[config.mk]
export PLATFORM = asap7
export DESIGN_NAME = pulse_gen_binary
export DESIGN_NICKNAME = d
export VERILOG_FILES = /design/src/rtl/pulse_gen_pkg.sv /design/src/rtl/pulse_gen_cfg_shadow.sv /design/src/rtl/pulse_gen_binary.sv
export SDC_FILE = /design/constraint.sdc
export NUM_CORES = 1
export LEC_CHECK = 0
export ABC_AREA = 1
export BUFFER_PORTS_ARGS = -buffer_cell BUFx2_ASAP7_75t_R
export CORE_AREA = 1 1 10.6 10.8
export CORNER = BC
export DETAILED_ROUTE_END_ITERATION = 6
export DIE_AREA = 0 0 11.6 11.8
export GPL_TIMING_DRIVEN = 1
export PLACE_DENSITY = 0.61
export SLEW_MARGIN = 25
export SYNTH_ARGS = -nofsm -noshare
export SYNTH_HDL_FRONTEND = slang
export SYNTH_HIERARCHICAL = 1
export SYNTH_MINIMUM_KEEP_SIZE = 0
export SYNTH_SLANG_ARGS = --single-unit
[constraint.sdc]
# times in ps, capacitances in fF
create_clock -name clk_i -period 315 [get_ports clk_i]
set_clock_uncertainty 20 [all_clocks]
set_input_delay 15.75 -clock clk_i [delete_from_list [all_inputs] [get_ports clk_i]]
set_output_delay 15.75 -clock clk_i [all_outputs]
set_load 0.5 [all_outputs]
[src/rtl/pulse_gen_pkg.sv]
// Shared types for the programmable down-counting pulse generator.
package pulse_gen_pkg;

    typedef enum logic [1:0] {
        PG_IDLE = 2'd0,
        PG_RUN  = 2'd1,
        PG_DONE = 2'd2
    } pg_state_t;

endpackage

[src/rtl/pulse_gen_cfg_shadow.sv]
// Period/one-shot configuration registers with a shadow stage so a running
// count is never disturbed by a configuration change.
module pulse_gen_cfg_shadow #(
    parameter int                    WORD_WIDTH   = 8,
    parameter logic [WORD_WIDTH-1:0] RESET_PERIOD = '0
) (
    input  logic                  clk_i,
    input  logic                  rst_i,
    input  logic                  cfg_valid_i,
    input  logic [WORD_WIDTH-1:0] cfg_period_i,
    input  logic                  cfg_oneshot_i,
    input  logic                  in_run_i,
    input  logic                  apply_i,
    output logic                  cfg_ready_o,
    output logic [WORD_WIDTH-1:0] start_period_o,
    output logic [WORD_WIDTH-1:0] reload_period_o,
    output logic                  oneshot_o
);

    logic [WORD_WIDTH-1:0] period_r;
    logic                  oneshot_r;
    logic [WORD_WIDTH-1:0] shadow_period_r;
    logic                  shadow_oneshot_r;
    logic                  pending_r;
    logic                  xfer_s;

    assign xfer_s      = cfg_valid_i & ~pending_r;
    assign cfg_ready_o = ~pending_r;
    assign oneshot_o   = oneshot_r;

    // Start value: a held shadow, else a same-cycle transfer bypasses the register.
    assign start_period_o  = pending_r ? shadow_period_r :
                             (xfer_s ? cfg_period_i : period_r);
    assign reload_period_o = pending_r ? shadow_period_r : period_r;

    // Outside RUN configuration lands directly; inside RUN it waits in the shadow.
    always_ff @(posedge clk_i or posedge rst_i) begin
        if (rst_i) begin
            period_r         <= RESET_PERIOD;
            oneshot_r        <= 1'b0;
            shadow_period_r  <= '0;
            shadow_oneshot_r <= 1'b0;
            pending_r        <= 1'b0;
        end else if (!in_run_i) begin
            if (pending_r) begin
                period_r  <= shadow_period_r;
                oneshot_r <= shadow_oneshot_r;
                pending_r <= 1'b0;
            end else if (xfer_s) begin
                period_r  <= cfg_period_i;
                oneshot_r <= cfg_oneshot_i;
            end
        end else begin
            if (apply_i && pending_r) begin
                period_r  <= shadow_period_r;
                oneshot_r <= shadow_oneshot_r;
                pending_r <= 1'b0;
            end else if (xfer_s) begin
                shadow_period_r  <= cfg_period_i;
                shadow_oneshot_r <= cfg_oneshot_i;
                pending_r        <= 1'b1;
            end
        end
    end

endmodule

[src/rtl/pulse_gen_binary.sv]
// Programmable down-counting pulse generator: emits a one-cycle pulse every
// (period+1) enabled cycles, or once in one-shot mode.
module pulse_gen_binary
    import pulse_gen_pkg::*;
#(
    parameter int                    WORD_WIDTH   = 8,
    parameter logic [WORD_WIDTH-1:0] RESET_PERIOD = '0
) (
    input  logic                  clk_i,
    input  logic                  rst_i,
    input  logic                  cfg_valid_i,
    output logic                  cfg_ready_o,
    input  logic [WORD_WIDTH-1:0] cfg_period_i,
    input  logic                  cfg_oneshot_i,
    input  logic                  start_i,
    input  logic                  stop_i,
    input  logic                  enable_i,
    output logic                  pulse_o,
    output logic [WORD_WIDTH-1:0] count_o,
    output logic                  busy_o,
    output logic                  done_o
);

    pg_state_t             state_r;
    pg_state_t             next_state_s;
    logic [WORD_WIDTH-1:0] count_r;
    logic [WORD_WIDTH-1:0] next_count_s;
    logic                  apply_s;
    logic                  in_run_s;
    logic                  terminal_s;
    logic [WORD_WIDTH-1:0] start_period_s;
    logic [WORD_WIDTH-1:0] reload_period_s;
    logic                  oneshot_s;

    assign in_run_s   = (state_r == PG_RUN);
    assign terminal_s = in_run_s & enable_i & (count_r == '0);
    assign pulse_o    = terminal_s & ~stop_i;
    assign count_o    = count_r;
    assign busy_o     = in_run_s;
    assign done_o     = (state_r == PG_DONE);

    pulse_gen_cfg_shadow #(
        .WORD_WIDTH   (WORD_WIDTH),
        .RESET_PERIOD (RESET_PERIOD)
    ) u_cfg_shadow (
        .clk_i           (clk_i),
        .rst_i           (rst_i),
        .cfg_valid_i     (cfg_valid_i),
        .cfg_period_i    (cfg_period_i),
        .cfg_oneshot_i   (cfg_oneshot_i),
        .in_run_i        (in_run_s),
        .apply_i         (apply_s),
        .cfg_ready_o     (cfg_ready_o),
        .start_period_o  (start_period_s),
        .reload_period_o (reload_period_s),
        .oneshot_o       (oneshot_s)
    );

    // Next-state and down-counter decode; stop always wins.
    always_comb begin
        next_state_s = state_r;
        next_count_s = count_r;
        apply_s      = 1'b0;
        case (state_r)
            PG_IDLE, PG_DONE: begin
                if (stop_i) begin
                    next_state_s = PG_IDLE;
                end else if (start_i) begin
                    next_state_s = PG_RUN;
                    next_count_s = start_period_s;
                end else begin
                    next_state_s = state_r;
                end
            end
            PG_RUN: begin
                if (stop_i) begin
                    next_state_s = PG_IDLE;
                    next_count_s = '0;
                    apply_s      = 1'b1;
                end else if (!enable_i) begin
                    next_count_s = count_r;
                end else if (count_r != '0) begin
                    next_count_s = count_r - WORD_WIDTH'(1);
                end else begin
                    apply_s = 1'b1;
                    if (oneshot_s) begin
                        next_state_s = PG_DONE;
                    end else begin
                        next_count_s = reload_period_s;
                    end
                end
            end
            default: begin
                next_state_s = PG_IDLE;
                next_count_s = '0;
            end
        endcase
    end

    // State and count registers.
    always_ff @(posedge clk_i or posedge rst_i) begin
        if (rst_i) begin
            state_r <= PG_IDLE;
            count_r <= '0;
        end else begin
            state_r <= next_state_s;
            count_r <= next_count_s;
        end
    end

endmodule
* Yosys cells after proc, flatten, opt, wreduce, memory -nomap -nowiden *
Cells that the tools add are included.

operators by class
  $add $sub $neg = 1
  multipliers = 0
  div/mod/pow operators = 0
  order comparisons = 0
  equality and inequality tests = 11
  shift-type cells = 0
  multiplexer cells = 30
  bitwise logic cells = 7
  reduce and logical (&&, ||, !) cells = 10

operators with widths
  operator               count
  $mux W8                11
  $pmux W8 S2            1
  $mux W2                6
  $mux W1                11
  $ne A3 B3 Y1 const B   3
  $logic_not A8 Y1       1
  $reduce_and A4 Y1      2
  $reduce_bool A8 Y1     1
  $sub A8 B1 Y8 const B  1
  $and A1 B1 Y1          4
  $ne A2 B2 Y1 const B   2
  $ne A4 B4 Y1 const B   1
  $pmux W2 S2            1
  $ne A3 B1 Y1 const B   1
  $ne A3 B2 Y1 const B   1
  $not A1 Y1             3
  $reduce_and A3 Y1      1
  $reduce_bool A3 Y1     1
  $eq A2 B1 Y1 const B   1
  $eq A2 B2 Y1 const B   1
  $logic_not A2 Y1       1
  $ne A2 B1 Y1 const B   1
  $reduce_and A2 Y1      1
  $reduce_or A2 Y1       1
  $logic_and A1 B1 Y1    1

storage, ports and cells
  flip-flop bits (word level) = 29
  bits in latches = 0
  RAM bits = 0
  bits in read-only memories = 0
  bits of input ports = 15
  output and inout port bits = 12
  memories kept = 0

* Logic depth before layout (Yosys ltp) *
Gate-level depths: netlist (run 1).

  depth after elaboration = 8
  gate-level depth with buffers = 11

* Cells and area by module *
The synthesis (run 1) kept the hierarchy.

modules (own cells, without submodules)
  module                instances  cells an instance  area each (um^2)  seq. area each (um^2)
  pulse_gen_cfg_shadow  1          160                19.625            7.203
  pulse_gen_binary      1          131                15.732            3.791

* Worst setup path after synthesis (run 1) *
OpenSTA, ideal clock, no wires.

  kind = register to register
  start point = register count_r[1], in the netlist count_o[1]
  end point = register u_cfg_shadow.period_r[0]
  library setup time = 15.1 ps
  arrival time = 222.9 ps
  path slack = 57.0 ps
  stages on the path, launching flop included = 11
  buffers on the path = 0
  period minus slack after synthesis = 258.0 ps
  path through = DFFASRHQNx1 NAND2x2 NOR2x2 AND2x2 AO21x1 AND2x2 INVx1 NOR2x2 NOR2x1 AOI22x1 NAND2x1

on the way
  word-level cells in the longest chain between the ends = 7

RTL lines
  what                           RTL line                    text
  start: declaration             pulse_gen_binary.sv:26      logic [WORD_WIDTH-1:0] count_r;
  start signal: assignment       pulse_gen_binary.sv:107     count_r <= next_count_s;
  $reduce_bool A8 Y1             pulse_gen_binary.sv:82      end else if (count_r != '0) begin
  $mux W1                        pulse_gen_binary.sv:82
  $mux W1                        pulse_gen_binary.sv:80      end else if (!enable_i) begin
  $mux W1                        pulse_gen_binary.sv:76      if (stop_i) begin
  $mux W1                        pulse_gen_binary.sv:64      case (state_r)
  via apply_s                    pulse_gen_binary.sv:28      logic apply_s;
  $logic_and A1 B1 Y1            pulse_gen_cfg_shadow.sv:54  if (apply_i && pending_r) begin
  $ne A2 B1 Y1 (no source line)  -
  end signal: assignment         pulse_gen_cfg_shadow.sv:46  period_r <= shadow_period_r;
  end signal: assignment         pulse_gen_cfg_shadow.sv:50  period_r <= cfg_period_i;
  end signal: assignment         pulse_gen_cfg_shadow.sv:55  period_r <= shadow_period_r;
  end: declaration               pulse_gen_cfg_shadow.sv:20  logic [WORD_WIDTH-1:0] period_r;

The timed path passes the listed nets, and every way through them passes these cells.
A chain may end at the register's enable or synchronous reset.

* Worst setup path after layout (run 1) *
  start point = register count_r[0], in the netlist count_o[0]
  end point = register u_cfg_shadow.period_r[0]

The elaborated chain is that of the path after synthesis.

==> metrics, run 1 <==
outcome=completed; maximum fanout along the worst path=10; CTS Buf Count=5; commonest non-fill, non-tap cells in the layout=BUFx2 (64), INVx1 (43), OAI21x1 (41); Leak=around 0.021 uW; share of cells above drive strength 1=29.1%; die width=around 12 um; Hold Path Class=in -> reg; Clock Tree Buf Depth=2; RSZ-0062 raised after global routing=no; worst vdd ir=approximately 5.0 mV; Fill cells=~530; Vias=2631; Area Growth Syn to Fin=21.5%; Fmax=3460 MHz; vias in the first global route=2547; HP Start=cfg_period_i[3]; pwr dens=24900 mW/mm^2; CTS-repair resized insts=0; Synth cell types=28; ANT nets after route=0; port bufs=26; die height=approximately 12 um; gr ovfl total=0; Placer Congestion=between 0.5 and 0.6; DP HPWL=approximately 540 um; CTS tree=built; Post-Route WL=just under 700 um; reg2reg start=count_o[0]$_DFFE_PP0P_; IO Count=27; dominant synthesized flop cell=DFFASRHQNx1; register area share after synthesis=between 30% and 40%; Setup CP Type=reg -> reg; #FFs+latches synth=29; Setup crit start=count_o[0]$_DFFE_PP0P_; H-tree lvl count=2; clk sinks=29; Setup TNS Final=0 ps; setup repair bufs after CTS=0; Arr. time, crit path=approximately 290 ps; Final Critical Period=289 ps; Clk Tree Root Cell=BUFx2; final net count=around 400; DR vias/cell=roughly 5.8; smallest setup slack after layout=roughly 26 ps; Mean Syn Cell Area=0.121 um^2; # rows=36; Place WS=32.9 ps; first-pass GRT wire length=between 1 and 1.5 mm; Cell Area, Synth=roughly 35 um^2; hold_buf cts=33; Mapped Cells=291; WL per Instance=1.53 um; TritonRoute pass-1 iters=2; final hold viol count=0; Worst setup EP type=flip-flop; Max Cap Viol=0; leading cell type in the layout, fill and taps excluded=BUFx2; Placeable Area=92.9 um^2; footprint of the multi-input gates=roughly 21 um^2; initial core utilization=between 30% and 40%; Slew Viols, Final=0; Ys Warns=33; Final Cycle Share=between 90% and 100%; final setup violation count=0; Residual DRC=0; Async SR Flop Fraction=100%; First DRT Iteration DRCs=39; clock slew at reported path FFs=roughly 21 ps; CP required=319 ps; CP Launch Type=flip-flop; Worst Tran Pin Value=around 130 ps; Seq. cell area=11.0 um^2; die area=approximately 140 um^2; max_slew headroom=approximately 60%; largest net degree at the start of global routing=20; Overall Global Routing Usage=roughly 6.6%; antenna cells=0; worst skew pair latency=roughly 38 ps
==> worst max-delay path, stage by stage, from the launching register on <==
cell         delay [ps]
DFFASRHQNx1          65
NAND2x2              22
NOR2x2               19
AND2x2               23
AO21x1               16
AND2x2               16
INVx1                11
NOR2x2               15
NOR2x1               38
AOI22x1              13
NAND2x1              12
==> per-stage QoR <==
| step | hold WS, ps | utilization [%] | instance area [um^2] | instances | total power (uW) |
|---|---|---|---|---|---|
| 2_1_floorplan | -6.15 | - | 36.5 | 318 | 883 |
| 3_3_place_gp | 10.1 | 42.6 | 39.6 | 409 | 939 |
| 3_5_place_dp | 10.3 | 42.6 | 39.6 | 409 | 942 |
| 4_1_cts | 1.93 | 46.2 | 43.0 | 450 | 1070 |
| 5_1_grt | 2.13 | 46.2 | 43.0 | 450 | 1110 |
| 6_report | 2.62 | 46.2 | 43.0 | 450 | 1070 |
==> flip-flops by register name (all words and copies together), names as in the netlist <==
signal and count:
u_cfg_shadow/period_r 8, u_cfg_shadow/shadow_oneshot_r 1, count_o 8, u_cfg_shadow/pending_r 1, u_cfg_shadow/shadow_period_r 8, state_r 2
u_cfg_shadow/oneshot_o 1
==> logic make-up (layout without fill, tap and decap cells) <==
kind of cell | after synthesis | after routing | share of synthesized area, %
buffers and inverters | 58 | 118 | 9.81
XOR/XNOR | 1 | 1 | 0.454
flip-flops | 29 | 29 | 31.1
other | 2 | 29 | 0.247
AO/OA/AOI/OAI | 92 | 92 | 28.0
AND/OR/NAND/NOR | 109 | 109 | 30.4
==> metal layers <==
layer,up-vias,global-route usage [%],wire [um]
M3,101,14.1,360
M4,20,1.66,39
M2,1452,14.6,273
M1,1058,-,-
M6,0,0,0
M5,0,1.50,17
M7,-,0,0
==> final timing paths <==
path	endpoint	slack, ps	depth (start not counted)
min in group asynchronous	count_o[2]$_DFFE_PP0P_	9	6
worst min register to register	state_r[1]$_DFFE_PP0P_	27	1
worst max-delay path	u_cfg_shadow/period_r[0]$_DFFE_PP0P_	26	10
max in group asynchronous	u_cfg_shadow/period_r[1]$_DFFE_PP0P_	242	4
worst max register to register	u_cfg_shadow/period_r[0]$_DFFE_PP0P_	26	10
worst min-delay path	u_cfg_shadow/shadow_period_r[3]$_DFFE_PP0P_	3	6
==> area by class of cell <==
cell class | count | area share, %
Multi-Input combinational cell | 202 | 48.4
Sequential cell | 29 | 25.6
Timing Repair Buffer | 63 | 10.8
Inverter | 47 | 5.09
Tap cell | 72 | 4.89
Tie cell | 29 | 2.95
Clock buffer | 8 | 2.21
==> report_power, final <==
part / internal, uW / switching (uW)
Combinational: 265 / 389
Clock: 71.0 / 52.1
Sequential: 219 / 73.6
==> cell usage after synthesis, types with 3 or more instances <==
cell | n | share of area, %
INVx1 | 43 | 5.3
OAI21x1 | 41 | 14
NOR2x1 | 40 | 9.9
NAND2x1 | 34 | 8.4
AO21x1 | 30 | 7.4
DFFASRHQNx1 | 29 | 31
AND2x2 | 13 | 3.2
AOI21x1 | 12 | 4.0
NAND2x2 | 6 | 2.5
BUFx6f | 5 | 2.1
AOI22x1 | 4 | 1.6
NOR2x2 | 4 | 1.6
OA21x2 | 4 | 1.2
NAND3x1 | 3 | 1.4
OR2x2 | 3 | 0.74
No activity file was read; power rests on OpenSTA's default activity.
==> inputs of run 2 (changes only) <==
--- a/config.mk
+++ b/config.mk
@@ -7,12 +7,14 @@
 export LEC_CHECK = 0
 export ABC_AREA = 1
 export BUFFER_PORTS_ARGS = -buffer_cell BUFx2_ASAP7_75t_R
-export CORE_AREA = 1 1 10.6 10.8
+export CELL_PAD_IN_SITES_DETAIL_PLACEMENT = 1
+export CELL_PAD_IN_SITES_GLOBAL_PLACEMENT = 2
+export CORE_AREA = 1 1 10.7 10.9
 export CORNER = BC
 export DETAILED_ROUTE_END_ITERATION = 6
-export DIE_AREA = 0 0 11.6 11.8
+export DIE_AREA = 0 0 11.7 11.9
 export GPL_TIMING_DRIVEN = 1
-export PLACE_DENSITY = 0.61
+export PLACE_DENSITY = 0.84
 export SLEW_MARGIN = 25
 export SYNTH_ARGS = -nofsm -noshare
 export SYNTH_HDL_FRONTEND = slang
==> metrics, run 2 (synthesized netlist as in run 1, its figures left out) <==
outcome=completed; clk sinks=29 (unchanged); CP Launch Type=flip-flop; Post-Route WL=737 um (+6.8%); max_slew headroom=61.8% (+1.4 points); maximum fanout along the worst path=10 (unchanged); die height=11.9 um (+0.85%); Top Metal Used=M5; leading cell type in the layout, fill and taps excluded=BUFx2; commonest non-fill, non-tap cells in the layout=BUFx2 (66), INVx1 (43), OAI21x1 (41); final hold viol count=0 (unchanged); share of cells above drive strength 1=29.5% (+0.37 points); M3 wire length=380 um (+5.6%); first-pass GRT wire length=1.22 mm (+4.5%); CP peak stage delay=65 ps (about the same); Area Growth Syn to Fin=21.2%; die width=11.7 um (+0.86%); Leak=0.0209 uW (-0.71%); Worst setup EP type=flip-flop; vias in the first global route=2561 (+0.55%); fin util=45.6% (-0.63 points); worst vdd ir=4.64 mV (-7.4%); Final Critical Period=288 ps (-1.58 ps); final setup violation count=0 (unchanged); NetSw=516 uW (+0.12%); RSZ-0062 raised after global routing=no; pwr dens=24400 mW/mm^2 (-2.1%); WL per Instance=1.63 um (+6.3%); TritonRoute pass-1 iters=4 (+2); antenna cells=0 (unchanged); DP HPWL=582 um (+8.2%); Slew Viols, Final=0 (unchanged); final net count=394 (+0.51%); Placeable Area=94.0 um^2 (+1.1%); Residual DRC=0 (unchanged); First DRT Iteration DRCs=29 (-26%); CTS Buf Count=5 (unchanged); R2R setup slack=27 ps (+2 ps); Fill cells=698 (+31%); WL M2=296 um (+8.4%); CP max stage cell=DFFASRHQNx1; initial core utilization=37.6% (-0.43 points); port bufs=26 (unchanged); Arr. time, crit path=292 ps (about the same); worst skew pair latency=38 ps (about the same); Int Pwr=528 uW (-4.7%); Setup TNS Final=0 ps (unchanged); switching fraction of total power=49.4% (+1.2 points); Placer Congestion=0.545 (-1.1%); Overall Global Routing Usage=6.89% (+0.30 points); Logic pwr share=63.6% (+2.4 points); post-route design area=42.9 um^2 (-0.24%); clock slew at reported path FFs=23 ps (+2 ps); # rows=36 (unchanged); Hold Path Class=in -> reg; Placed Area=39.7 um^2 (+0.22%); IO Count=27 (unchanged); M4 WL=39 um (unchanged); Clock Tree Buf Depth=2 (unchanged); Clk Tree Root Cell=BUFx2; DR vias/cell=5.69 (-2.7%); Worst Tran Pin Value=122 ps (-4.53 ps); CP Cell Sequence=NAND2x2, NOR2x2, AND2x2, AO21x1, AND2x2, INVx1, NOR2x2, NOR2x1, AOI22x1, NAND2x1; H-tree lvl count=2 (unchanged); Final Cycle Share=91.3% (-0.50 points); Seq pwr share=27.4% (about the same); CP required=319 ps (about the same); Clk network pwr share=8.9% (-2.6 points); Max Cap Viol=0 (unchanged); CTS tree=built; CTS-repair resized insts=0 (unchanged); largest net degree at the start of global routing=20 (unchanged); gr ovfl total=0 (unchanged); Fmax=3480 MHz (+0.55%); total power=1040 uW (-2.4%); Vias=2572 (-2.2%); ANT nets after route=0 (unchanged); die area=139 um^2 (+1.7%); Setup CP Type=reg -> reg
==> run 2: cell count changes in the layout (fill, tap and decap cells not counted) <==
cell,previous run,this run
BUFx2,64,66
BUFx12,1,0
BUFx3,4,5
BUFx8,2,1
INVx3,1,2
==> run 2: area by class of cell <==
class	instances	area, um^2	share of cell area [%]
Tap cell	72	2.10	4.90
Clock buffer	7	0.612	1.43
Inverter	47	2.19	5.10
Timing Repair Buffer	65	4.81	11.2
Tie cell	29	1.27	2.96
Sequential cell	29	11.0	25.7
Clock inverter	1	0.0729	0.170
Multi-Input combinational cell	202	20.8	48.6
==> run 2: stage by stage <==
stage,hold slack (ps),std cells,setup slack [ps]
floorplan,-6.15,318,57.0
global placement,10.1,410,36.7
detailed placement,10.3,410,32.5
CTS,0.292,452,29.4
global route,0.744,452,20.3
finish,2.26,452,27.3
==> run 2: worst paths after layout <==
kind / end / startpoint / cells past startpoint
max: u_cfg_shadow/period_r[5]$_DFFE_PP0P_ / count_o[0]$_DFFE_PP0P_ / 10
min: u_cfg_shadow/shadow_period_r[3]$_DFFE_PP0P_ / cfg_period_i[3] / 6
max reg2reg: u_cfg_shadow/period_r[5]$_DFFE_PP0P_ / count_o[0]$_DFFE_PP0P_ / 10
min reg2reg: state_r[1]$_DFFE_PP0P_ / state_r[1]$_DFFE_PP0P_ / 1
max in group asynchronous: u_cfg_shadow/shadow_period_r[7]$_DFFE_PP0P_ / rst_i / 5
min in group asynchronous: count_o[3]$_DFFE_PP0P_ / rst_i / 6
==> run 2: critical path, delay by kind of cell, from the launching register on <==
family	cells	cell delay, ps
flops	1	65
buf+inv	1	10
compound gates	2	29
simple gates	7	146
==> run 2: timing repair <==
action	4_1_cts	5_1_grt
endpoints found under the hold margin	50	0
setup buffers	0	0
hold buffers	34	0
==> run 2: power by group through the flow <==
stage                     combinational (uW)  sequential (uW)  clock, uW
after global routing                     700              292        100
after floorplan                          611              272          0
after global placement                   651              289          0
final                                    664              286       93.2
after CTS                                669              287       95.2
after detailed placement                 654              292          0
==> run 2: per-layer routing <==
metal / global-route usage, % / vias up
M7: 0 / -
M6: 0 / 0
M5: 1.86 / 0
M4: 1.65 / 23
M3: 14.8 / 96
M2: 15.0 / 1392
M1: - / 1061
